**src/rtl/pingpong_block_buffer.sv**
```systemverilog
// Two-bank N x N sample buffer: one bank fills from a raster-order stream while
// the other drains in raster, transposed or JPEG zigzag order.
module pingpong_block_buffer #(
    parameter  int DATA_WIDTH = 8,
    parameter  int BLOCK_DIM  = 8,
    localparam int DEPTH      = BLOCK_DIM * BLOCK_DIM,
    localparam int ADDR_W     = $clog2(DEPTH)
) (
    input  logic                  clock,
    input  logic                  reset_n,
    input  logic                  in_valid,
    output logic                  in_ready,
    input  logic [DATA_WIDTH-1:0] in_data,
    input  logic [1:0]            rd_mode,
    output logic                  out_valid,
    input  logic                  out_ready,
    output logic [DATA_WIDTH-1:0] out_data,
    output logic                  out_last,
    output logic [ADDR_W-1:0]     out_index,
    output logic [1:0]            bank_full
);
    localparam int RC_W  = $clog2(BLOCK_DIM);
    localparam int CNT_W = ADDR_W + 1;
    localparam logic [RC_W-1:0]   RC_LAST  = RC_W'(BLOCK_DIM - 1);
    localparam logic [ADDR_W-1:0] DIM_A    = ADDR_W'(BLOCK_DIM);
    localparam logic [ADDR_W-1:0] IDX_LAST = ADDR_W'(DEPTH - 1);
    localparam logic [CNT_W-1:0]  CNT_END  = CNT_W'(DEPTH);

    typedef enum logic [1:0] {BANK_EMPTY, BANK_FULL, BANK_DRAINING} bank_state_t;
    typedef enum logic [1:0] {MODE_RASTER, MODE_TRANSPOSE, MODE_ZIGZAG} read_mode_t;
    typedef enum logic {RD_IDLE, RD_DRAIN} rd_state_t;

    logic [DATA_WIDTH-1:0] mem [2][DEPTH];
    bank_state_t           bank_st [2];
    logic                  wr_bank, rd_bank;
    logic [ADDR_W-1:0]     wr_idx;
    rd_state_t             rd_state, rd_state_next;
    read_mode_t            mode_q;
    logic [RC_W-1:0]       pos_r, pos_c, next_r, next_c;
    logic [CNT_W-1:0]      rd_cnt;
    logic [ADDR_W-1:0]     rd_addr;
    logic                  wr_open, wr_fire, start_drain, load, last_fire;

    // Write acceptance depends only on registered bank state, never on out_ready.
    assign wr_open   = (bank_st[wr_bank] == BANK_EMPTY);
    assign in_ready  = reset_n && wr_open;
    assign wr_fire   = in_valid && wr_open;
    assign bank_full = {bank_st[1] != BANK_EMPTY, bank_st[0] != BANK_EMPTY};

    // NOTE: every comb output gets a default first, so no path can infer a latch.
    always_comb begin
        rd_state_next = rd_state;
        start_drain   = 1'b0;
        load          = 1'b0;
        last_fire     = 1'b0;
        case (rd_state)
            RD_IDLE: begin
                if (bank_st[rd_bank] == BANK_FULL) begin
                    start_drain   = 1'b1;
                    rd_state_next = RD_DRAIN;
                end
            end
            RD_DRAIN: begin
                load      = (!out_valid || out_ready) && (rd_cnt != CNT_END);
                last_fire = out_valid && out_ready && out_last;
                if (last_fire) rd_state_next = RD_IDLE;
            end
            default: rd_state_next = RD_IDLE;
        endcase
    end

    always_comb begin
        rd_addr = (mode_q == MODE_TRANSPOSE) ? ADDR_W'(pos_c) * DIM_A + ADDR_W'(pos_r)
                                             : ADDR_W'(pos_r) * DIM_A + ADDR_W'(pos_c);
        next_r = pos_r;
        next_c = pos_c;
        if (mode_q == MODE_ZIGZAG) begin
            // Even anti-diagonals climb up-right, odd ones descend down-left.
            if ((pos_r[0] ^ pos_c[0]) == 1'b0) begin
                if (pos_c == RC_LAST) begin
                    next_r = pos_r + 1'b1;
                end else if (pos_r == '0) begin
                    next_c = pos_c + 1'b1;
                end else begin
                    next_r = pos_r - 1'b1;
                    next_c = pos_c + 1'b1;
                end
            end else begin
                if (pos_r == RC_LAST) begin
                    next_c = pos_c + 1'b1;
                end else if (pos_c == '0) begin
                    next_r = pos_r + 1'b1;
                end else begin
                    next_r = pos_r + 1'b1;
                    next_c = pos_c - 1'b1;
                end
            end
        end else if (pos_c == RC_LAST) begin
            next_r = pos_r + 1'b1;
            next_c = '0;
        end else begin
            next_c = pos_c + 1'b1;
        end
    end

    // NOTE: sample storage is not reset; only the control state says what is valid.
    always_ff @(posedge clock) begin
        if (wr_fire) mem[wr_bank][wr_idx] <= in_data;
    end

    always_ff @(posedge clock or negedge reset_n) begin
        if (!reset_n) rd_state <= RD_IDLE;
        else          rd_state <= rd_state_next;
    end

    // NOTE: non-blocking assignments so every register samples pre-edge values.
    always_ff @(posedge clock or negedge reset_n) begin
        if (!reset_n) begin
            bank_st[0] <= BANK_EMPTY;
            bank_st[1] <= BANK_EMPTY;
            wr_bank    <= 1'b0;
            rd_bank    <= 1'b0;
            wr_idx     <= '0;
            mode_q     <= MODE_RASTER;
            pos_r      <= '0;
            pos_c      <= '0;
            rd_cnt     <= '0;
            out_valid  <= 1'b0;
            out_data   <= '0;
            out_last   <= 1'b0;
            out_index  <= '0;
        end else begin
            if (wr_fire) begin
                if (wr_idx == IDX_LAST) begin
                    wr_idx           <= '0;
                    bank_st[wr_bank] <= BANK_FULL;
                    wr_bank          <= ~wr_bank;
                end else begin
                    wr_idx <= wr_idx + 1'b1;
                end
            end
            if (start_drain) begin
                case (rd_mode)
                    2'd1:    mode_q <= MODE_TRANSPOSE;
                    2'd2:    mode_q <= MODE_ZIGZAG;
                    default: mode_q <= MODE_RASTER;
                endcase
                pos_r            <= '0;
                pos_c            <= '0;
                rd_cnt           <= '0;
                bank_st[rd_bank] <= BANK_DRAINING;
            end
            if (load) begin
                out_valid <= 1'b1;
                out_data  <= mem[rd_bank][rd_addr];
                out_index <= rd_addr;
                out_last  <= (rd_cnt == CNT_END - 1'b1);
                rd_cnt    <= rd_cnt + 1'b1;
                pos_r     <= next_r;
                pos_c     <= next_c;
            end else if (out_valid && out_ready) begin
                out_valid <= 1'b0;
                out_last  <= 1'b0;
            end
            if (last_fire) begin
                bank_st[rd_bank] <= BANK_EMPTY;
                rd_bank          <= ~rd_bank;
            end
        end
    end
endmodule

```
**config.mk**
```make
export PLATFORM = asap7
export DESIGN_NAME = pingpong_block_buffer
export DESIGN_NICKNAME = d
export VERILOG_FILES = /design/src/rtl/pingpong_block_buffer.sv
export SDC_FILE = /design/constraint.sdc
export NUM_CORES = 1
export LEC_CHECK = 0
export ABC_AREA = 1
export BUFFER_PORTS_ARGS = -buffer_cell BUFx2_ASAP7_75t_R
export CORE_ASPECT_RATIO = 1.4
export CORE_UTILIZATION = 57
export CORNER = WC
export CTS_BUF_LIST = BUFx4_ASAP7_75t_R BUFx8_ASAP7_75t_R BUFx16f_ASAP7_75t_R
export DETAILED_ROUTE_END_ITERATION = 10
export PLACE_DENSITY = 0.78
export SYNTH_ARGS = -nofsm -noshare
export SYNTH_HDL_FRONTEND = slang
export SYNTH_SLANG_ARGS = --single-unit
```
**constraint.sdc**
```tcl
# times in ps, capacitances in fF
create_clock -name clock -period 490 [get_ports clock]
set_clock_uncertainty 20 [all_clocks]
set_input_delay 24.5 -clock clock [delete_from_list [all_inputs] [get_ports clock]]
set_output_delay 24.5 -clock clock [all_outputs]
set_load 2 [all_outputs]
```
==> results of run 1 <==
[metal layers]
metal | up-vias | share of wire | routed length, µm
M5 | 4 | 0.027 | 538
M7 | - | 0.00066 | 13
M6 | 2 | 0 | 0
M1 | 21200 | - | -
M4 | 298 | 0.11 | 2235
M3 | 3434 | 0.53 | 10520
M2 | 31070 | 0.33 | 6526
[cells in the mapped netlist (48+ instances only)]
cell type  number
AO21x1       1087
DFFHQNx1     1024
NOR2x1        982
NAND2x1       764
OA21x2        694
INVx1         523
BUFx2         373
AOI21x1       311
BUFx3         148
OAI21x1       117
OR3x1         101
AND2x2         86
AND3x1         48
[layout make-up]
class,count,area share
Tie cell,44,0.002184
Inverter,530,0.02741
Multi-Input combinational cell,4301,0.4727
Clock buffer,76,0.02435
Timing Repair inverter,2,0.0002481
Tap cell,408,0.01350
Sequential cell,1068,0.3577
Timing Repair Buffer,704,0.09859
Clock inverter,25,0.003309
[sequential cells by signal, summed over array words and instances, names as in the netlist, 2 cells and up]
name,count
out_index,6
rd_cnt,7
out_data,8
mem,1024
pos_r,3
bank_st,4
pos_c,3
mode_q,2
wr_idx,6
[timing repair]
item                                    4_1_cts  5_1_grt
endpoints found under the hold margin       137        0
endpoints found under the setup margin     1040     1053
setup buffers                                32       22
cloned                                       19       40
hold buffers                                 33        0
pin swaps                                    50       73
[stage by stage]
step	std cells	worst slack (ps)
global route	7158	-102.3
detailed placement	6913	-87.94
finish	7158	-97.61
global placement	6913	-87.35
CTS	7098	-81.26
floorplan	6569	-54.64
[path summary, 6_finish.rpt]
| kind | endpoint | slack [ps] | cells after the start |
|---|---|---|---|
| max | out_data[0] | -98 | 11 |
| max in group asynchronous | out_data[2] | 349 | 7 |
| min reg2reg | mem[0][98] | 75 | 2 |
| min in group asynchronous | out_last | 30 | 7 |
| max reg2reg | out_data[0] | -98 | 11 |
| min | mem[0][360] | 16 | 4 |
[power groups by stage]
stage               clock [mW]  sequential, mW  combinational [mW]
detailed placement           0            3.58                5.14
global route              1.51            3.57                5.80
finish                    1.46            3.54                5.63
global placement             0            3.58                5.10
floorplan                    0            3.54                4.20
CTS                       1.45            3.51                5.32
[kinds of logic (layout without fill, tap and decap cells)]
kind of cell    count (synthesis)  after routing  synth area share
compound gates               2225           2225            0.2723
buf+inv                      1161           1337            0.1025
simple gates                 2061           2066            0.2288
xor+xnor                       10             10          0.002006
other cells                     1             44        0.00005471
flops                        1068           1068            0.3943
[worst max-delay path, cell delays in order (launching register included)]
cell and delay, ps:
DFFASRHQNx1 108, BUFx6f 44, NAND3x2 28, BUFx3 44, BUFx10 41, AO21x1 53
AOI21x1 19, AOI21x1 23, NAND2x1 23, NAND2x1 34, AOI21x1 35, AOI21x1 24
==> results.txt, run 1 <==
status = complete, but fails checks
failing checks = setup timing
Worst Path Required = 555 ps
drt drc = 0
relative slew slack = 0.08685
Mapped Cells = 6526
utilization after layout = 0.6339
Final GP Congestion = 0.6020
most common cell after layout, fill and taps aside = AO21x1
num ports = 33
number of global-route vias before repair = 48.48k
fmax = 1702 MHz
Core ar. = 1390 µm²
clock network fraction of design power = 0.137
Reg clk slew, reported paths = 27 ps
FF+latch area = 315.3 µm²
sequential power share = 0.333
Hold Violations, Final = 0
DP Area = 821.8 µm²
fill cell count = 6762
reg2reg start = mode_q[1]
GR Overflow Total = 0
# rows = 163
Clk Latency, worst-skew pair = 127 ps
Worst Min Path Start = in_data[0]
Worst-Margin Slew = 292.2 ps
M2 track demand over resource = 0.3217
die width = 33.65 µm
largest net degree at the start of global routing = 68
Via density = 7.824
count of final max-slew check failures = 0
DR pass1 iterations = 6
footprint of the multi-input gates = 416.6 µm²
Starting Density = 0.5751
Seq/Total Area, Yosys = 0.3943
Total Neg Setup Slack = -57711 ps
WP data arrival = 652 ps
dominant cell type by area after synthesis = DFFHQNx1
cts bufs inserted = 54
top cell type's share of synthesized area = 0.3735
total chip power = 10.62 mW
Sw Ratio = 0.3764
DRT antenna net count = 0
syn_area_per_cell = 0.1225 µm²
final-stage net count = 6719
Global Route M3 Usage = 0.3200
final worst slack = -97.61 ps
GRT busiest layer = M2
Internal Pwr Total = 6.613 mW
global-route usage over all layers = 0.1431
Yosys cell types = 37
crit-path max FO = 42
Vert. Die Dim = 46.31 µm
routed wire length = 19.84 mm
Seq cells post-synth = 1068
Root Buffer = BUFx16f
Startpoint Class = flop
Critical Path Source = mode_q[1]
die area = 1559 µm²
Max VDD drop = 0.006443 V
# setup viols final = 1047
RSZ-0062 raised after global routing = true
Max Cap Viol = 0
H-tree depth = 2
Yosys warning count = 1
# diodes = 0
Main synth FF type = DFFHQNx1
drt initial violations = 1230
ys async rst share = 0.04120
Num Clock Sinks = 1068
first-pass GRT wire length = 28.11 mm
Max Buffers Root-to-Sink = 3
number of port buffers = 32
placed wire-length estimate = 12.75 mm
Power Density = 12050 nW/µm²
Final Hold Slack = 15.88 ps
post-route design area = 881.4 µm²
M4 GRT Util = 0.02167
share of layout cells above drive strength 1 = 0.2816
synth top area cells = DFFHQNx1 37%, AO21x1 12%, NOR2x1 11%
P&R area growth vs syn = 10.23%
CP Class = reg2reg
final period utilization = 1.199
P_sw = 3.999 mW
routed len/inst = 2.771 µm
critical path endpoint category = flop
worst hold path type = in2reg
Leakage Power = 11520 nW
Via Count = 56.01k
Combinational Power Share = 0.530
CTS tree = built
fin crit period = 587.6 ps
Syn Std Cell Area = 799.6 µm²
most frequent cells in the layout = 1087 x AO21x1, 1024 x DFFHQNx1, 904 x NOR2x1
(Power assumes the default switching activity.)
==> run 2, diff against run 1 <==
SKIP_LAST_GASP = 1   (was unset)
==> run 2 against run 1 <==
Against the previous run:
- the flow still finishes with violations (setup timing)
- via count is 0.65% lower
- register-to-register slack worse by 3 ps
- critical path depth is 2 higher
- sequential share of layout area is 0.27 points higher
- maximum frequency is 0.51% lower
- setup slack worse by 3.0 ps
- hold slack worse by 0.65 ps
- wire length is 1.5% lower
- non-clock buffer count is 21 lower
==> results.txt, run 2 (synthesis gave the netlist of run 1 again) <==
CP dominant cell by count = AOI21x1
reg2reg start = mode_q[0]
Leakage Power = 11350 nW
most frequent cells in the layout = 1087 x AO21x1, 1024 x DFFHQNx1, 908 x NOR2x1
final-stage net count = 6698
worst hold path type = in2reg
crit-path max FO = 31
largest net degree at the start of global routing = 68
Top Registers = mem (1024), out_data (8), rd_cnt (7)
P&R area growth vs syn = 9.404%
Crit path largest cell delay = 98 ps
WHS Endpoint = mem[0][295]
Reg clk slew, reported paths = 26 ps
num ports = 33
number of port buffers = 32
most common cell after layout, fill and taps aside = AO21x1
Final Hold Slack = 15.22 ps
die width = 33.65 µm
fmax = 1693 MHz
Clk Latency, worst-skew pair = 127 ps
CP cell instances = BUFx3 -> INVx4 -> NAND3x1 -> NAND2x2 -> BUFx6f -> BUFx12f -> OA21x2 -> OAI21x1 -> AOI21x1 -> NAND2x1 -> NAND2x1 -> AOI21x1 -> AOI21x1
# setup viols final = 1048
Starting Density = 0.5751
CTS tree = built
Worst Min Path Start = in_data[7]
Max VDD drop = 0.006380 V
max reg flops = 1024
Max Buffers Root-to-Sink = 3
global-route usage over all layers = 0.1431
utilization after layout = 0.6292
# diodes = 0
RSZ-0062 raised after global routing = true
Num Clock Sinks = 1068
share of layout cells above drive strength 1 = 0.2816
Core ar. = 1390 µm²
# rows = 163
CP Class = reg2reg
worst hold stages = 4
Via Count = 55.64k
first-pass GRT wire length = 28.12 mm
WP data arrival = 656 ps
placed wire-length estimate = 12.75 mm
failing checks = setup timing
routed len/inst = 2.738 µm
Final GP Congestion = 0.6020
status = complete, but fails checks
Startpoint Class = flop
Power Density = 11960 nW/µm²
final period utilization = 1.205
DRT antenna net count = 0
Critical Path Source = mode_q[0]
R2R depth = 13
relative slew slack = 0.1303
cts bufs inserted = 54
Worst Path Required = 555 ps
Root Buffer = BUFx16f
routed wire length = 19.54 mm
Via density = 7.796
H-tree depth = 2
die area = 1559 µm²
drt drc = 0
worst r2r dst = out_data[0]
Worst-Margin Slew = 278.3 ps
Vert. Die Dim = 46.31 µm
drt initial violations = 1268
Hold Violations, Final = 0
most flop-heavy register = mem
Max Cap Viol = 0
critical path endpoint category = flop
GR Overflow Total = 0
DR pass1 iterations = 4
Register-to-Register Setup Slack = -101 ps
Place WS = -87.94 ps
count of final max-slew check failures = 0
number of global-route vias before repair = 48.49k
Worst path slowest cell = DFFASRHQNx1
final worst slack = -100.6 ps
fin crit period = 590.6 ps
-- run 2: changes by cell type in the layout (fill, tap and decap cells not counted), moves of 5 or more --
cell,change
NAND2x2,+24
BUFx12f,-31
BUFx2,+12
NAND2x1,-24
BUFx6f,+5
BUFx4f,-6
-- run 2: worst max-delay path by stage --
stage,endpoint,cells past startpoint
after floorplan,mem[0][69],13
after global placement,out_data[7],12
after detailed placement,out_data[7],12
after CTS,out_data[0],14
after global routing,out_data[7],12
final,out_data[0],13
-- run 2: critical path, delay by kind of cell (launching register included) --
family / cells / cell delay, ps
buf+inv: 4 / 148
compound gates: 5 / 135
simple gates: 4 / 132
flops: 1 / 98
-- run 2: layer usage --
metal  routed length, µm  GRT usage
M7                    12          0
M6                     5          0
M4                  2193    0.02126
M5                   532    0.02646
M2                  6454     0.3221
M3                 10340     0.3200
-- run 2: through the flow --
step                      setup TNS, ps  area, µm²  power (mW)  instances
final                            -55900      874.7       10.46       7137
after global routing             -69494      874.7       10.72       7137
after CTS                        -47866      860.7       10.28       7098
after detailed placement         -33329      821.8       8.718       6913
after global placement           -29454      821.8       8.680       6913
after floorplan                  -17337      818.6       7.742       6569
-- run 2: timing repair --
| item | 4_1_cts | 5_1_grt |
|---|---|---|
| setup endpoints to repair | 1040 | 1053 |
| pin swaps | 33 | 45 |
| hold endpoints to repair | 137 | 0 |
| hold buffers | 33 | 0 |
| cloned | 19 | 31 |
| setup buffers | 32 | 8 |
-- run 2: area by class of cell --
cell class / instances / area (µm²)
multi-input cells: 4301 / 417.3
clock inverters: 25 / 2.916
tie cells: 44 / 1.925
clock buffers: 76 / 21.46
flip-flops and latches: 1068 / 315.3
fillers: 6834 / 515.5
inverters: 530 / 24.10
repair buffers: 683 / 79.65
repair inverters: 2 / 0.2187
well taps: 408 / 11.90
-- run 2: power by group --
| part | leakage [nW] | switching [mW] | total, mW | internal [mW] |
|---|---|---|---|---|
| sequential | 3210 | 0.421 | 3.54 | 3.12 |
| clock | 496 | 0.715 | 1.46 | 0.741 |
| combinational | 7640 | 2.81 | 5.46 | 2.65 |
==> run 3, diff against run 2 <==
clock period = 520 ps   (was 490 ps; I/O delays follow)
==> run 3 against run 2 <==
Against the previous run:
- critical path type unchanged
- clock power decreased by 5%
- largest power group unchanged
- critical endpoint is now out_data[5]
- first-iteration DRC count did not move
- hold slack worse by 1.7 ps
- clock-buffer cell count is 3 higher
- die area unchanged
- critical path depth down 1
- total power decreased by 5.6%
- the flow still finishes with violations (setup timing)
==> results.txt, run 3 (synthesis gave the netlist of run 1 again) <==
Via density = 7.789
# setup viols final = 1032
Top Registers = mem (1024), out_data (8), rd_cnt (7)
RSZ-0062 raised after global routing = true
routed wire length = 19.49 mm
# diodes = 0
crit-path max FO = 8
M2 wire length = 6.361 mm
DR pass1 iterations = 4
Vert. Die Dim = 46.31 µm
count of final max-slew check failures = 0
fmax = 1746 MHz
Crit path largest cell delay = 109 ps
GR Overflow Total = 0
WP data arrival = 646 ps
number of global-route vias before repair = 48.84k
CTS tree = built
Max VDD drop = 0.005867 V
final worst slack = -52.72 ps
CP Class = reg2reg
failing checks = setup timing
footprint of the multi-input gates = 418.3 µm²
worst r2r dst = out_data[5]
M4 Wirelength = 2.111 mm
CP dominant cell by count = AOI21x1
largest net degree at the start of global routing = 64
Core ar. = 1390 µm²
Final Hold Slack = 13.51 ps
Sw Ratio = 0.3779
Internal Pwr Total = 6.130 mW
post-route design area = 874.7 µm²
drt initial violations = 1268
most frequent cells in the layout = 1087 x AO21x1, 1024 x DFFHQNx1, 865 x NOR2x1
Leakage Power = 11430 nW
Reg clk slew, reported paths = 26 ps
P&R area growth vs syn = 9.398%
H-tree depth = 2
final-stage net count = 6692
status = complete, but fails checks
num ports = 33
Power Density = 11290 nW/µm²
clock network fraction of design power = 0.141
Hold Violations, Final = 0
Num Clock Sinks = 1068
die width = 33.65 µm
sequential power share = 0.340
drt drc = 0
Worst path slowest cell = DFFASRHQNx1
Final GP Congestion = 0.6479
reg2reg start = mode_q[0]
worst hold path type = in2reg
Total Neg Setup Slack = -24364 ps
relative slew slack = 0.2441
Worst-Margin Slew = 241.9 ps
Clk Latency, worst-skew pair = 125 ps
P_sw = 3.730 mW
Critical Path Source = mode_q[0]
global-route usage over all layers = 0.1435
worst hold stages = 6
routed wl M3 = 10.53 mm
first-pass GRT wire length = 28.23 mm
max reg flops = 1024
Max Buffers Root-to-Sink = 3
die area = 1559 µm²
final period utilization = 1.101
Root Buffer = BUFx16f
most flop-heavy register = mem
Max Cap Viol = 0
R2R depth = 12
Worst Path Required = 594 ps
Layout Cells excl Fill = 7132
placed wire-length estimate = 12.60 mm
Register-to-Register Setup Slack = -53 ps
share of layout cells above drive strength 1 = 0.2826
DRT antenna net count = 0
number of port buffers = 32
most common cell after layout, fill and taps aside = AO21x1
Starting Density = 0.5751
fin crit period = 572.7 ps
# rows = 163
Startpoint Class = flop
cts bufs inserted = 54
fill cell count = 6824
WHS Endpoint = mode_q[0]
CP cell instances = INVx3 -> NAND2x2 -> BUFx2 -> NAND2x1 -> OA21x2 -> INVx4 -> BUFx6f -> AOI21x1 -> AOI21x1 -> AOI21x1 -> NAND2x1 -> AOI21x1
Placed Cells = 6893
Via Count = 55.55k
Combinational Power Share = 0.520
Worst Min Path Start = rd_mode[1]
critical path endpoint category = flop
DP Area = 817.5 µm²
FF+latch area = 315.3 µm²
routed len/inst = 2.733 µm
## run 3: repair_timing
item                       CTS  global route
hold buffers                34             0
setup endpoints to repair  980          1030
setup buffers               37            12
pin swaps                   56            59
hold endpoints to repair   124             0
cloned                      29            30
gates resized for setup    215           244
## run 3: worst max-delay path: cells and delay by family (launching register included)
family | cells | cell delay, ps
flip-flops | 1 | 109
AO/OA/AOI/OAI | 5 | 167
buffers and inverters | 4 | 158
AND/OR/NAND/NOR | 3 | 80
## run 3: final cells by class
type | count | share of cell area
tap | 408 | 0.01360
clock inverter | 23 | 0.002017
clock buffer | 79 | 0.02530
inverter | 530 | 0.02765
timing repair buffer | 677 | 0.09019
timing repair inverter | 3 | 0.0003500
sequential | 1068 | 0.3604
tie | 44 | 0.002200
multi-input combinational | 4300 | 0.4782
## run 3: worst max path at each step
stage	cells after the start	endpoint
floorplan	13	mem[0][69]
global placement	12	out_data[3]
detailed placement	12	out_data[3]
CTS	12	out_data[7]
global route	14	out_data[6]
finish	12	out_data[5]
## run 3: layer usage
metal / part of all wire / up-vias / track usage
M2: 0.33 / 30800 / 0.3195
M4: 0.11 / 254 / 0.02087
M6: 0.00072 / 4 / 0
M1: - / 21140 / -
M3: 0.54 / 3336 / 0.3252
M7: 0.00072 / - / 0.0008828
M5: 0.023 / 12 / 0.02449
## run 3: power groups by stage
stage | logic, mW | clock network, mW | registers [mW]
5_1_grt | 5.30 | 1.44 | 3.38
3_3_place_gp | 4.78 | 0 | 3.37
2_1_floorplan | 3.93 | 0 | 3.33
6_report | 5.13 | 1.39 | 3.35
4_1_cts | 4.99 | 1.38 | 3.32
3_5_place_dp | 4.81 | 0 | 3.38
## run 3: stage by stage
step	utilization	worst slack, ps	power, mW
5_1_grt	0.6292	-62.69	10.11
6_report	0.6292	-52.72	9.871
3_5_place_dp	0.5880	-58.11	8.184
3_3_place_gp	0.5880	-59.36	8.149
2_1_floorplan	-	-24.81	7.259
4_1_cts	0.6178	-43.22	9.688
